$ cat config.mk
export PLATFORM = asap7
export DESIGN_NAME = mips_cpu_muldiv_seq
export DESIGN_NICKNAME = d
export VERILOG_FILES = /design/src/rtl/mips_cpu_muldiv_seq.sv
export SDC_FILE = /design/constraint.sdc
export NUM_CORES = 1
export LEC_CHECK = 0
export ABC_AREA = 0
export BUFFER_PORTS_ARGS = -buffer_cell BUFx2_ASAP7_75t_R
export CAP_MARGIN = 20
export CORE_ASPECT_RATIO = 1.2
export CORE_MARGIN = 2.5
export CORE_UTILIZATION = 40
export CORNER = WC
export DETAILED_ROUTE_END_ITERATION = 10
export SLEW_MARGIN = 10
export SYNTH_ARGS = -nofsm -noshare
export SYNTH_HDL_FRONTEND = slang
export SYNTH_SLANG_ARGS = --single-unit
$ cat constraint.sdc
# times in ps, capacitances in fF
create_clock -name clk -period 980 [get_ports clk]
set_clock_uncertainty 15 [all_clocks]
set_input_delay 0 -clock clk [delete_from_list [all_inputs] [get_ports clk]]
set_output_delay 0 -clock clk [all_outputs]
set_load 2 [all_outputs]
$ cat src/rtl/mips_cpu_muldiv_seq.sv
// mips_cpu_muldiv_seq: iterative 32-bit multiply/divide unit owning HI/LO.
// One bit per cycle shift-add multiply or restoring divide, with sign fixup in a final cycle.
module mips_cpu_muldiv_seq (
  input  logic        clk,
  input  logic        reset,
  input  logic        start,
  input  logic [3:0]  op,
  input  logic [31:0] a,
  input  logic [31:0] b,
  output logic        busy,
  output logic        done,
  output logic        stall,
  output logic [31:0] hi,
  output logic [31:0] lo,
  output logic [31:0] rd_data
);
  localparam logic [3:0] OP_MULT  = 4'd1;
  localparam logic [3:0] OP_MULTU = 4'd2;
  localparam logic [3:0] OP_DIV   = 4'd3;
  localparam logic [3:0] OP_DIVU  = 4'd4;
  localparam logic [3:0] OP_MTHI  = 4'd5;
  localparam logic [3:0] OP_MTLO  = 4'd6;
  localparam logic [3:0] OP_MFHI  = 4'd7;
  localparam logic [3:0] OP_MFLO  = 4'd8;

  typedef enum logic [2:0] {IDLE, MUL, DIV, FIX, DZ} state_t;

  state_t      state_q, state_d;
  logic [4:0]  cnt_q, cnt_d;
  logic [31:0] hi_q, hi_d, lo_q, lo_d;
  logic [31:0] r_q, r_d, q_q, q_d, m_q, m_d;
  logic        neg_q, neg_d, rneg_q, rneg_d, mul_q, mul_d, done_q, done_d;

  logic        is_mul, is_div, sgn, sa, sb, div_ok;
  logic [31:0] abs_a, abs_b;
  logic [32:0] mul_sum, div_sh;
  logic [33:0] div_diff;
  logic [63:0] prod, prod_fix;

  assign is_mul   = start & (op == OP_MULT | op == OP_MULTU);
  assign is_div   = start & (op == OP_DIV | op == OP_DIVU);
  assign sgn      = op == OP_MULT | op == OP_DIV;
  assign sa       = sgn & a[31];
  assign sb       = sgn & b[31];
  assign abs_a    = sa ? -a : a;
  assign abs_b    = sb ? -b : b;
  // r holds the accumulator/remainder, q the multiplier/quotient, m the multiplicand/divisor
  assign mul_sum  = {1'b0, r_q} + (q_q[0] ? {1'b0, m_q} : 33'd0);
  assign div_sh   = {r_q, q_q[31]};
  assign div_diff = {1'b0, div_sh} - {2'b0, m_q};
  assign div_ok   = ~div_diff[33];
  assign prod     = {r_q, q_q};
  assign prod_fix = neg_q ? -prod : prod;

  always_comb begin
    state_d = state_q;
    cnt_d   = cnt_q;
    hi_d    = hi_q;
    lo_d    = lo_q;
    r_d     = r_q;
    q_d     = q_q;
    m_d     = m_q;
    neg_d   = neg_q;
    rneg_d  = rneg_q;
    mul_d   = mul_q;
    done_d  = 1'b0;
    case (state_q)
      IDLE: begin
        if (is_mul | is_div) begin
          r_d     = '0;
          q_d     = is_mul ? abs_b : (b == '0 ? a : abs_a);
          m_d     = is_mul ? abs_a : abs_b;
          neg_d   = sa ^ sb;
          rneg_d  = sa;
          mul_d   = is_mul;
          cnt_d   = 5'd31;
          state_d = is_mul ? MUL : (b == '0 ? DZ : DIV);
        end else if (start & op == OP_MTHI) begin
          hi_d = a;
        end else if (start & op == OP_MTLO) begin
          lo_d = a;
        end
      end
      MUL: begin
        r_d     = mul_sum[32:1];
        q_d     = {mul_sum[0], q_q[31:1]};
        cnt_d   = cnt_q == '0 ? cnt_q : cnt_q - 5'd1;
        state_d = cnt_q == '0 ? FIX : MUL;
      end
      DIV: begin
        r_d     = div_ok ? div_diff[31:0] : div_sh[31:0];
        q_d     = {q_q[30:0], div_ok};
        cnt_d   = cnt_q == '0 ? cnt_q : cnt_q - 5'd1;
        state_d = cnt_q == '0 ? FIX : DIV;
      end
      FIX: begin
        hi_d    = mul_q ? prod_fix[63:32] : (rneg_q ? -r_q : r_q);
        lo_d    = mul_q ? prod_fix[31:0] : (neg_q ? -q_q : q_q);
        done_d  = 1'b1;
        state_d = IDLE;
      end
      DZ: begin
        hi_d    = q_q;
        lo_d    = '1;
        done_d  = 1'b1;
        state_d = IDLE;
      end
      default: state_d = IDLE;
    endcase
  end

  always_ff @(posedge clk or negedge reset) begin
    if (!reset) begin
      state_q <= IDLE;
      cnt_q   <= '0;
      hi_q    <= '0;
      lo_q    <= '0;
      r_q     <= '0;
      q_q     <= '0;
      m_q     <= '0;
      neg_q   <= 1'b0;
      rneg_q  <= 1'b0;
      mul_q   <= 1'b0;
      done_q  <= 1'b0;
    end else begin
      state_q <= state_d;
      cnt_q   <= cnt_d;
      hi_q    <= hi_d;
      lo_q    <= lo_d;
      r_q     <= r_d;
      q_q     <= q_d;
      m_q     <= m_d;
      neg_q   <= neg_d;
      rneg_q  <= rneg_d;
      mul_q   <= mul_d;
      done_q  <= done_d;
    end
  end

  assign busy    = state_q != IDLE;
  assign done    = done_q;
  assign hi      = hi_q;
  assign lo      = lo_q;
  assign stall   = busy & start & (op >= OP_MULT) & (op <= OP_MFLO);
  assign rd_data = op == OP_MFHI ? hi_q : (op == OP_MFLO ? lo_q : '0);
endmodule

; ---- Yosys cells after proc, flatten, opt, wreduce, memory -nomap -nowiden
; Index checks and enable logic that the tools add are counted.
[op_classes]
add_sub_neg = 8
order_cmp = 2
n_eq_ne = 18
n_mux = 35
n_bitwise = 15
n_reduce_logical = 14
[op_table]
columns = cell, n
row1 = two-way mux 32 bit, 20
row2 = one-hot mux 32 bit (3 select lines), 4
row3 = negator 32 bit, 4
row4 = two-way mux 64 bit, 1
row5 = negator 64 bit, 1
row6 = subtractor 33 x 32 -> 34 bit, 1
row7 = adder 32 x 32 -> 33 bit, 1
row8 = logical NOT 32 bit, 1
row9 = == test 4 x 3 -> 1 bit (second input constant), 4
row10 = != test 2 bit (second input constant), 6
row11 = two-way mux 5 bit, 2
row12 = one-hot mux 5 bit (2 select lines), 1
row13 = bitwise AND 1 bit, 9
row14 = two-way mux 3 bit, 3
row15 = one-hot mux 3 bit (3 select lines), 1
row16 = nonzero test 3 bit, 3
row17 = == test 4 x 2 -> 1 bit (second input constant), 2
row18 = == test 3 x 2 -> 1 bit (second input constant), 2
row19 = AND reduction 3 bit, 2
row20 = logical NOT 5 bit, 1
row21 = subtractor 5 x 1 -> 5 bit (second input constant), 1
row22 = == test 4 x 1 -> 1 bit (second input constant), 1
row23 = == test 4 bit (second input constant), 1
row24 = >= comparator 4 x 1 -> 1 bit (second input constant), 1
row25 = other kinds (13), 19
[totals]
register_bits = 172
in_bits = 71
out_inout_bits = 99
elab_cells = 103

; ---- Longest topological paths before layout
; Gate-level depths: netlist (run 1).
[logic_depth]
word_depth = 8
ltp_mapped = 16
depth_no_buf = 13

; ---- Worst setup path before layout (run 1)
; OpenSTA, ideal clock, no wires.
[synth_timing]
kind = register to register
startpoint = register q_q[0]
endpoint = register r_q[19]
setup_ps = 12.0
arrival_ps = 810.5
required_time_ps = 953.0
setup_slack_ps = 142.5
path_stages_with_launch = 17
path_buffers = 4
synth_period_minus_slack_ps = 837.5
path_cell_list = DFFASRHQNx1 BUFx2 BUFx2 BUFx2 BUFx2 NOR2x1 FAx1 OR2x2 MAJx2 OAI22x1 AO21x1 AO221x1 AO221x1 AND4x1 OR3x1 AO32x1 AO21x1
[synth_between]
elab_chain_cells = 3
[synth_lines]
columns = item, line
row1 = from (decl), 31  ; logic [31:0] r_q, r_d, q_q, q_d, m_q, m_d;
row2 = from (signal assigned), 131  ; q_q <= q_d;
row3 = two-way mux 32 bit, 48  ; assign mul_sum = {1'b0, r_q} + (q_q[0] ? {1'b0, m_q} : 33'd0);
row4 = adder 32 x 32 -> 33 bit, 48
row5 = one-hot mux 32 bit (3 select lines), 67  ; case (state_q)
row6 = to (signal assigned), 130  ; r_q <= r_d;
row7 = to (decl), 31
; No other way between the ends.
; A chain may end at the register's enable or synchronous reset.

; ---- Worst setup path in the final report (run 1)
[layout_timing]
startpoint = register r_q[11]
endpoint = register r_q[25]
[layout_between]
elab_chain_cells = 3
word_cells_on_any_way = 4
classes_between = add/sub (2) / mux (2)
[layout_lines]
columns = item, line
row1 = subtractor 33 x 32 -> 34 bit, 50  ; assign div_diff = {1'b0, div_sh} - {2'b0, m_q};
row2 = two-way mux 32 bit, 91  ; r_d = div_ok ? div_diff[31:0] : div_sh[31:0];
row3 = one-hot mux 32 bit (3 select lines) (*), 67
; Mark *: on every way between the ends. The rest lies on a longest branch, timed or not.

==> flow_summary.yaml, run 1 <==
timing:
  tns_ps: 0
  fin_crit_sh: 0.831
  fin_crit_ps: 814
  slew_headroom: 0.0992
  final-hold-violation-count: 0
  fmax_mhz: 1230
  rsz0062_at_grt: "false"
  fin_ws_ps: 166
  worst_pin_slew_ps: 288
  finalSetupViolCount: 0
  drv_slew: 0
placed_design:
  dp.cells: 2743
  gp_congestion: 0.628
  hpwl_um: 7570
  place_ws_ps: 188
  portBuffers: 169
power_and_ir_drop:
  p_int_uw: 1100
  vdd_drop_max_uv: 2260
  power.switching_uw: 922
  p_leak_uw: 3.54
  seqPwrFrac: 0.214
  pwr-share-comb: 0.693
  swShare: 0.455
  powerDensity_nw_per_um2: 6210
  p_clk_frac: 0.094
global_route:
  grt_pass1_vias: 21900
  grt_pass1_wl_um: 13900
  track_usage: 0.111
  use_m3: 0.226
  grt_use_m4: 0.0383
  m2_usage: 0.248
  busiest_layer: "M2"
  grt_overflow: 0
  grt_max_degree: 111
job:
  drv_cap: 0
cells_and_area:
  seqCellArea_um2: 65.2
  final_util: 0.457
  multi_input_area_um2: 201
  final_cell_mix: "BUFx2, XNOR2x2, AO21x1"
  area_growth_pct: 12.7
  drive_gt1_frac: 0.452
  final_common_cell: "BUFx2"
  stdcell_count: 2952
  fillers: 3718
  antenna_cells: 0
  num-nets-final: 2796
worst_setup_path:
  rrSetupSlack_ps: 166
  path_max_fanout: 15
  r2r-end: "r_q[25]"
  crit_arrival_ps: 881
  reg2reg_depth: 11
  crit_path_end_kind: "flip-flop"
  critPathRequiredTime_ps: 1047
  r2r-start: "r_q[11]"
  endpoint: "r_q[25]"
  crit_type: "flip-flop to flip-flop"
  crit_start: "r_q[11]"
  startpoint_type: "flip-flop"
detailed_routing:
  wl_per_cell_um: 3.31
  vias: 25700
  post-route-drc-count: 0
  via_per_inst: 8.72
  dr.pass1.iters: 5
  drt_iter0_drc: 700
  ant_nets: 0
  wirelength_um: 9780
synthesis:
  netlist_area_um2: 290
  synth_top_area_frac: 0.225
  syn-mean-instance-area_um2: 0.124
  yosysUniqueCellTypes: 50
  synth_top_area_cell: "DFFASRHQNx1"
  synthTopCellsByArea: "DFFASRHQNx1, XNOR2x2, OA21x2"
  ys_seq_area_frac: 0.225
  synth_ff_type: "DFFASRHQNx1"
  yosysWarnings: 1
  synth_cells: 2334
  synth-seq-cells: 172
  async_flop_share: 1.00
floorplanning:
  start_util: 0.406
  num_rows: 108
  core_area_um2: 715
  dieArea_um2: 1020
  fp.dieW_um: 29.6
  io_pins: 170
  die_h_um: 34.5
clocking:
  clockBufferDepth: 2
  clk_pin_slew_ps: 22
  numCtsBuffers: 17
  postCtsHoldBufs: 174
  cts_tree: "built"
  cts.sinks: 172
  cts_root_buf: "BUFx8"
  clk_latency_ps: 125
  cts_htree_levels: 4
  postCtsSetupBuffers: 0
min_path:
  min_path_type: "input port to asynchronous set/reset pin"
status:
  outcome: "complete, no violations"
[critical path: stages, from the launching register on]
cell	delay (ps)
DFFASRHQNx1	156
INVx1	73
AO22x1	60
AO32x1	73
AND3x1	41
AO21x1	39
AO211x2	52
NAND2x1	116
BUFx2	70
AO21x1	31
AOI211x1	19
AOI22x1	24
[layer usage]
metal  vias up  wire (um)  part of all wire
M2       14400       3380              0.35
M1        8959          -                 -
M7           -          0                 0
M3        2106       4760              0.49
M6           0          4           0.00041
M4         227       1320              0.14
M5           6        313             0.032
[cell usage after synthesis, types with 3 or more instances]
library cell	number
INVx1	193
XOR2x2	46
OA222x2	26
XNOR2x2	200
OR5x1	7
OA21x2	179
BUFx3	6
AND3x1	107
AO211x2	6
AO221x1	58
OA31x2	4
NAND2x1	110
OA211x2	100
DFFASRHQNx1	172
AO22x1	20
BUFx2	185
AO21x1	195
BUFx6f	8
OAI21x1	47
AND4x1	48
AOI21x1	75
AND2x2	139
AND5x1	21
OA22x2	14
AOI221x1	6
MAJx2	21
AO222x2	5
NOR3x1	5
AOI22x1	13
NAND3x1	7
AO31x2	3
OR2x2	50
NOR2x1	72
OR4x1	17
AOI211x1	9
OAI22x1	39
AO32x1	24
OR3x1	79
[kinds of logic (layout without fill, tap and decap cells)]
family | count (synthesis) | in the layout | share of synthesized area
buf+inv | 395 | 626 | 0.0825
flops | 172 | 172 | 0.225
xor+xnor | 249 | 249 | 0.138
simple gates | 669 | 669 | 0.212
compound gates | 825 | 825 | 0.332
other cells | 1 | 172 | 0.000151
fa+ha+maj | 23 | 23 | 0.0109
[how the worst min path moves through the flow]
stage	startpoint	to	slack (ps)	depth (start not counted)
6_report	reset	r_q[24]	1	6
5_1_grt	a[16]	hi[16]	0.4	5
3_3_place_gp	reset	r_q[31]	35	1
3_5_place_dp	reset	r_q[31]	32	1
2_1_floorplan	reset	cnt_q[0]	-43	0
4_1_cts	a[16]	hi[16]	0.02	5
[layout make-up]
| cell class | count | area share |
|---|---|---|
| sequential | 172 | 0.199 |
| multi-input combinational | 1766 | 0.614 |
| clock inverter | 13 | 0.00807 |
| tap | 216 | 0.0193 |
| timing repair buffer | 401 | 0.0928 |
| inverter | 193 | 0.0259 |
| clock buffer | 19 | 0.0170 |
| tie | 172 | 0.0230 |
[per-stage QoR]
stage / total power [uW] / instance area, um2 / hold WS (ps)
2_1_floorplan: 1570 / 298 / -43.2
3_3_place_gp: 1790 / 305 / 35.4
3_5_place_dp: 1800 / 305 / 32.4
4_1_cts: 2010 / 326 / 0.0201
5_1_grt: 2080 / 327 / 0.397
6_report: 2030 / 327 / 1.10
[power groups by stage]
stage | logic [uW] | registers [uW] | clock network, uW
after CTS | 1390 | 430 | 190
final | 1400 | 433 | 190
after detailed placement | 1360 | 433 | 0
after global placement | 1360 | 431 | 0
after floorplan | 1230 | 346 | 0
after global routing | 1450 | 439 | 196
[sequential cells by signal (all words and copies together), names as in the netlist]
| name | count |
|---|---|
| q_q | 32 |
| done | 1 |
| r_q | 32 |
| lo | 32 |
| hi | 32 |
| cnt_q | 5 |
| mul_q | 1 |
| rneg_q | 1 |
| m_q | 32 |
| state_q | 3 |
| neg_q | 1 |
Power figures use the tool's default switching activity.
==> run 2, diff against run 1 <==
- clock period: 980 -> 730 ps (I/O delays scaled with it)
==> flow_summary.yaml, run 2 (synthesis results as in run 1) <==
clocking:
  numCtsBuffers: 17
  clockBufferDepth: 2
  clk_latency_ps: 124
  cts_htree_levels: 4
  cts_tree: "built"
  cts.sinks: 172
  clk_pin_slew_ps: 22
  cts_root_buf: "BUFx8"
timing:
  finalSetupViolCount: 0
  rsz0062_at_grt: "false"
  fmax_mhz: 1410
  slew_headroom: 0.273
  fin_crit_ps: 711
  drv_slew: 0
  final-hold-violation-count: 0
  tns_ps: 0
  fin_crit_sh: 0.974
  worst_pin_slew_ps: 233
worst_setup_path:
  cpMostUsedCell: "AND3x1"
  critPathSlowestCell: "DFFASRHQNx1"
  crit_type: "flip-flop to flip-flop"
  critPathRequiredTime_ps: 825
  crit_arrival_ps: 805
  crit_path_end_kind: "flip-flop"
  cp.buffers_inverters: 1
  startpoint_type: "flip-flop"
  cp_top_family: "simple AND/OR/NAND/NOR gates"
  path_max_fanout: 11
  path_cells: "BUFx3 > AND4x1 > AND3x1 > AND3x1 > AND3x1 > AND5x1 > AO21x1 > OA21x2 > XNOR2x2 > AO221x1 > OA21x2"
  max_stage_delay_ps: 98
detailed_routing:
  wl_per_cell_um: 3.28
  vias: 26000
  wirelength_um: 10000
  dr.pass1.iters: 5
  dr_wl_m4_um: 1360
  wl_m2_um: 3390
  wl_m3_um: 4840
  via_per_inst: 8.55
  post-route-drc-count: 0
  ant_nets: 0
  drt_iter0_drc: 676
floorplanning:
  num_rows: 108
  fp.dieW_um: 29.6
  dieArea_um2: 1020
  die_h_um: 34.5
  start_util: 0.406
  io_pins: 170
  core_area_um2: 715
cells_and_area:
  area_growth_pct: 15.3
  drive_gt1_frac: 0.471
  fillers: 3781
  num-nets-final: 2890
  final_common_cell: "BUFx2"
  antenna_cells: 0
  final_cell_mix: "BUFx2, XNOR2x2, AO21x1"
power_and_ir_drop:
  swShare: 0.451
  power.total_uw: 2790
  power.switching_uw: 1260
  p_int_uw: 1530
  p_clk_frac: 0.092
  powerDensity_nw_per_um2: 8350
  seqPwrFrac: 0.180
  pwr-share-comb: 0.728
  p_leak_uw: 3.68
  vdd_drop_max_uv: 3100
job:
  drv_cap: 0
placed_design:
  hpwl_um: 7870
  portBuffers: 169
  gp_congestion: 0.673
global_route:
  grt_pass1_vias: 22400
  grt_overflow: 0
  grt_pass1_wl_um: 14200
  grt_max_degree: 105
  track_usage: 0.114
status:
  outcome: "complete, no violations"
min_path:
  min_path_type: "input port to asynchronous set/reset pin"
==> run 2: cell types whose count changed in the layout (fill, tap and decap cells not counted), sizes merged <==
cell     previous run  this run
CKINVDC             5         4
INV               201       202
BUF               420       514
==> run 2: worst paths after layout <==
path	from	end	slack, ps	cells past startpoint
setup / recovery	r_q[2]	hi[24]	19	11
hold / removal	reset	r_q[25]	3	6
setup reg to reg	r_q[2]	hi[24]	19	11
hold reg to reg	cnt_q[4]	cnt_q[4]	68	1
min in group clk	a[3]	q_q[3]	6	6
max in group asynchronous	reset	state_q[1]	484	8
==> run 2: routing by layer <==
metal | global-route usage | vias to the layer above | share of wire
M1 | - | 9149 | -
M2 | 0.249 | 14500 | 0.34
M4 | 0.0379 | 235 | 0.14
M5 | 0.0352 | 0 | 0.041
M3 | 0.230 | 2183 | 0.48
M6 | 0 | 0 | 0
M7 | 0 | - | 0
==> run 2: worst reg2reg max path, delay by kind of cell, from the launching register on <==
kind	cells	stage delay [ps]
flip-flops	1	98
buffers and inverters	1	58
XOR/XNOR	1	55
AO/OA/AOI/OAI	4	138
AND/OR/NAND/NOR	5	333
==> run 2: final cells by class <==
cell class | instances | area, um2 | area share
inverter | 193 | 8.46 | 0.0253
tie | 172 | 7.52 | 0.0225
tap | 216 | 6.30 | 0.0188
clock buffer | 19 | 5.69 | 0.0170
clock inverter | 13 | 2.46 | 0.00737
timing repair buffer | 495 | 38.0 | 0.113
sequential | 172 | 65.2 | 0.195
multi-input combinational | 1766 | 201 | 0.601
==> run 2: power by group through the flow <==
| stage | combinational [uW] | clock, uW | sequential [uW] |
|---|---|---|---|
| after floorplan | 1660 | 0 | 465 |
| after global placement | 1980 | 0 | 504 |
| after detailed placement | 1980 | 0 | 506 |
| after CTS | 2010 | 259 | 502 |
| after global routing | 2100 | 268 | 510 |
| final | 2030 | 257 | 502 |
==> run 2: repair_timing <==
item,in CTS,in global routing
endpoints found under the setup margin,0,1
hold buffers,154,3
setup buffers,0,1
hold endpoints to repair,225,3
==> run 2: through the flow <==
step	setup slack, ps	hold slack (ps)	utilization	instance area [um2]	std cells
after detailed placement	9.47	29.1	0.439	314	2854
after CTS	2.99	0.00332	0.466	333	3040
after global placement	9.06	27.8	0.439	314	2854
after floorplan	2.67	-43.2	-	298	2505
after global routing	6.40	0.280	0.468	334	3046
final	19.1	3.23	0.468	334	3046
==> run 3, diff against run 2 <==
- CORE_ASPECT_RATIO: 1.2 -> 0.75
==> flow_summary.yaml, run 3 (synthesis results as in run 1) <==
detailed_routing:
  wl_per_cell_um: 3.39
  wirelength_um: 10400
  vias: 26900
  ant_nets: 0
  drt_iter0_drc: 804
  post-route-drc-count: 0
  wl_m3_um: 4240
  dr.pass1.iters: 4
  dr_wl_m4_um: 2100
  wl_m2_um: 3850
  via_per_inst: 8.79
  maxUsedRoutingLayer: "M6"
power_and_ir_drop:
  seqPwrFrac: 0.175
  powerDensity_nw_per_um2: 8460
  vdd_drop_max_uv: 2700
  power.total_uw: 2840
  pwr-share-comb: 0.734
  p_leak_uw: 3.68
  p_int_uw: 1540
  power.switching_uw: 1290
  p_clk_frac: 0.091
  swShare: 0.455
cells_and_area:
  final_common_cell: "BUFx2"
  seqCellArea_um2: 65.2
  fillers: 3633
  num-nets-final: 2907
  antenna_cells: 0
  drive_gt1_frac: 0.473
  multi_input_area_um2: 201
  final_cell_mix: "BUFx2, XNOR2x2, AO21x1"
  area_growth_pct: 15.7
worst_setup_path:
  cp_top_family: "compound AO/OA/AOI/OAI gates"
  crit_type: "flip-flop to flip-flop"
  reg2reg_depth: 12
  path_max_fanout: 15
  crit_arrival_ps: 778
  critPathSlowestCell: "DFFASRHQNx1"
  path_cells: "BUFx2 > BUFx6f > BUFx5 > NOR2x1 > XNOR2x2 > AO32x1 > AOI21x1 > OAI21x1 > AO221x1 > XOR2x2 > NAND2x1 > AOI22x1"
  rrSetupSlack_ps: 19
  crit_path_end_kind: "flip-flop"
  r2r-end: "r_q[25]"
  startpoint_type: "flip-flop"
  max_stage_delay_ps: 113
  cp.buffers_inverters: 3
  r2r-start: "q_q[0]"
  critPathRequiredTime_ps: 797
job:
  drv_cap: 0
global_route:
  grt_max_degree: 63
  grt_overflow: 0
  grt_pass1_vias: 22400
  grt_pass1_wl_um: 14600
  track_usage: 0.117
clocking:
  numCtsBuffers: 17
  cts_tree: "built"
  cts.sinks: 172
  postCtsSetupBuffers: 0
  clk_latency_ps: 124
  cts_root_buf: "BUFx8"
  clockBufferDepth: 2
  cts_htree_levels: 4
  clk_pin_slew_ps: 24
placed_design:
  hpwl_um: 8210
  gp_congestion: 0.636
  portBuffers: 169
  place_ws_ps: 36.0
timing:
  finalSetupViolCount: 0
  tns_ps: 0
  fin_crit_sh: 0.974
  worst_pin_slew_ps: 279
  fin_ws_ps: 19.0
  fin_crit_ps: 711
  slew_headroom: 0.129
  final-hold-violation-count: 0
  fmax_mhz: 1410
  drv_slew: 0
  rsz0062_at_grt: "false"
floorplanning:
  dieArea_um2: 1020
  num_rows: 85
  fp.dieW_um: 36.1
  die_h_um: 28.3
  start_util: 0.407
  io_pins: 170
  core_area_um2: 713
min_path:
  min-delay-start: "a[10]"
  min_path_type: "input port to flip-flop"
  min_path_cells: 6
  holdPathEnd: "hi[10]"
status:
  outcome: "complete, no violations"
run 3: how the worst max path moves through the flow:
stage | from | end | slack [ps] | cells past startpoint
floorplan | q_q[0] | r_q[19] | 3 | 16
global placement | q_q[0] | r_q[28] | 42 | 12
detailed placement | q_q[0] | r_q[27] | 36 | 12
CTS | q_q[0] | r_q[30] | 29 | 13
global route | q_q[0] | r_q[25] | 2 | 12
finish | q_q[0] | r_q[25] | 19 | 12
run 3: layout make-up:
| type | instances | area share |
|---|---|---|
| inverter | 193 | 0.0252 |
| tie | 172 | 0.0224 |
| clock inverter | 14 | 0.0107 |
| tap | 213 | 0.0185 |
| sequential | 172 | 0.194 |
| clock buffer | 18 | 0.0164 |
| multi-input combinational | 1766 | 0.599 |
| timing repair buffer | 512 | 0.114 |
run 3: per-layer routing:
metal | vias to the layer above | GRT usage
M1 | 9180 | -
M2 | 14900 | 0.290
M3 | 2675 | 0.198
M4 | 181 | 0.0724
M5 | 12 | 0.0176
M6 | 0 | 0
M7 | - | 0
run 3: stage by stage:
step                utilization  std cells  hold WS (ps)  area, um2
floorplan                     -       2505         -43.2        298
global placement          0.443       2885          13.8        316
detailed placement        0.443       2885          14.0        316
CTS                       0.471       3059         0.153        336
global route              0.471       3060          1.83        336
finish                    0.471       3060          6.60        336
run 3: tightest hold or removal path: cells and delay by family:
family                 cells  cell delay (ps)
and+or+nand+nor            1               15
AOI/OAI and AO/OA          2               46
buffers and inverters      3              105
run 3: power groups by stage:
stage / clock (uW) / sequential [uW] / combinational, uW
floorplan: 0 / 465 / 1660
global placement: 0 / 497 / 2020
detailed placement: 0 / 499 / 2030
CTS: 260 / 495 / 2050
global route: 268 / 504 / 2150
finish: 259 / 498 / 2080
run 3: repair_timing:
item,4_1_cts,5_1_grt
hold buffers,142,1
endpoints found under the setup margin,0,1
hold endpoints to repair,208,1
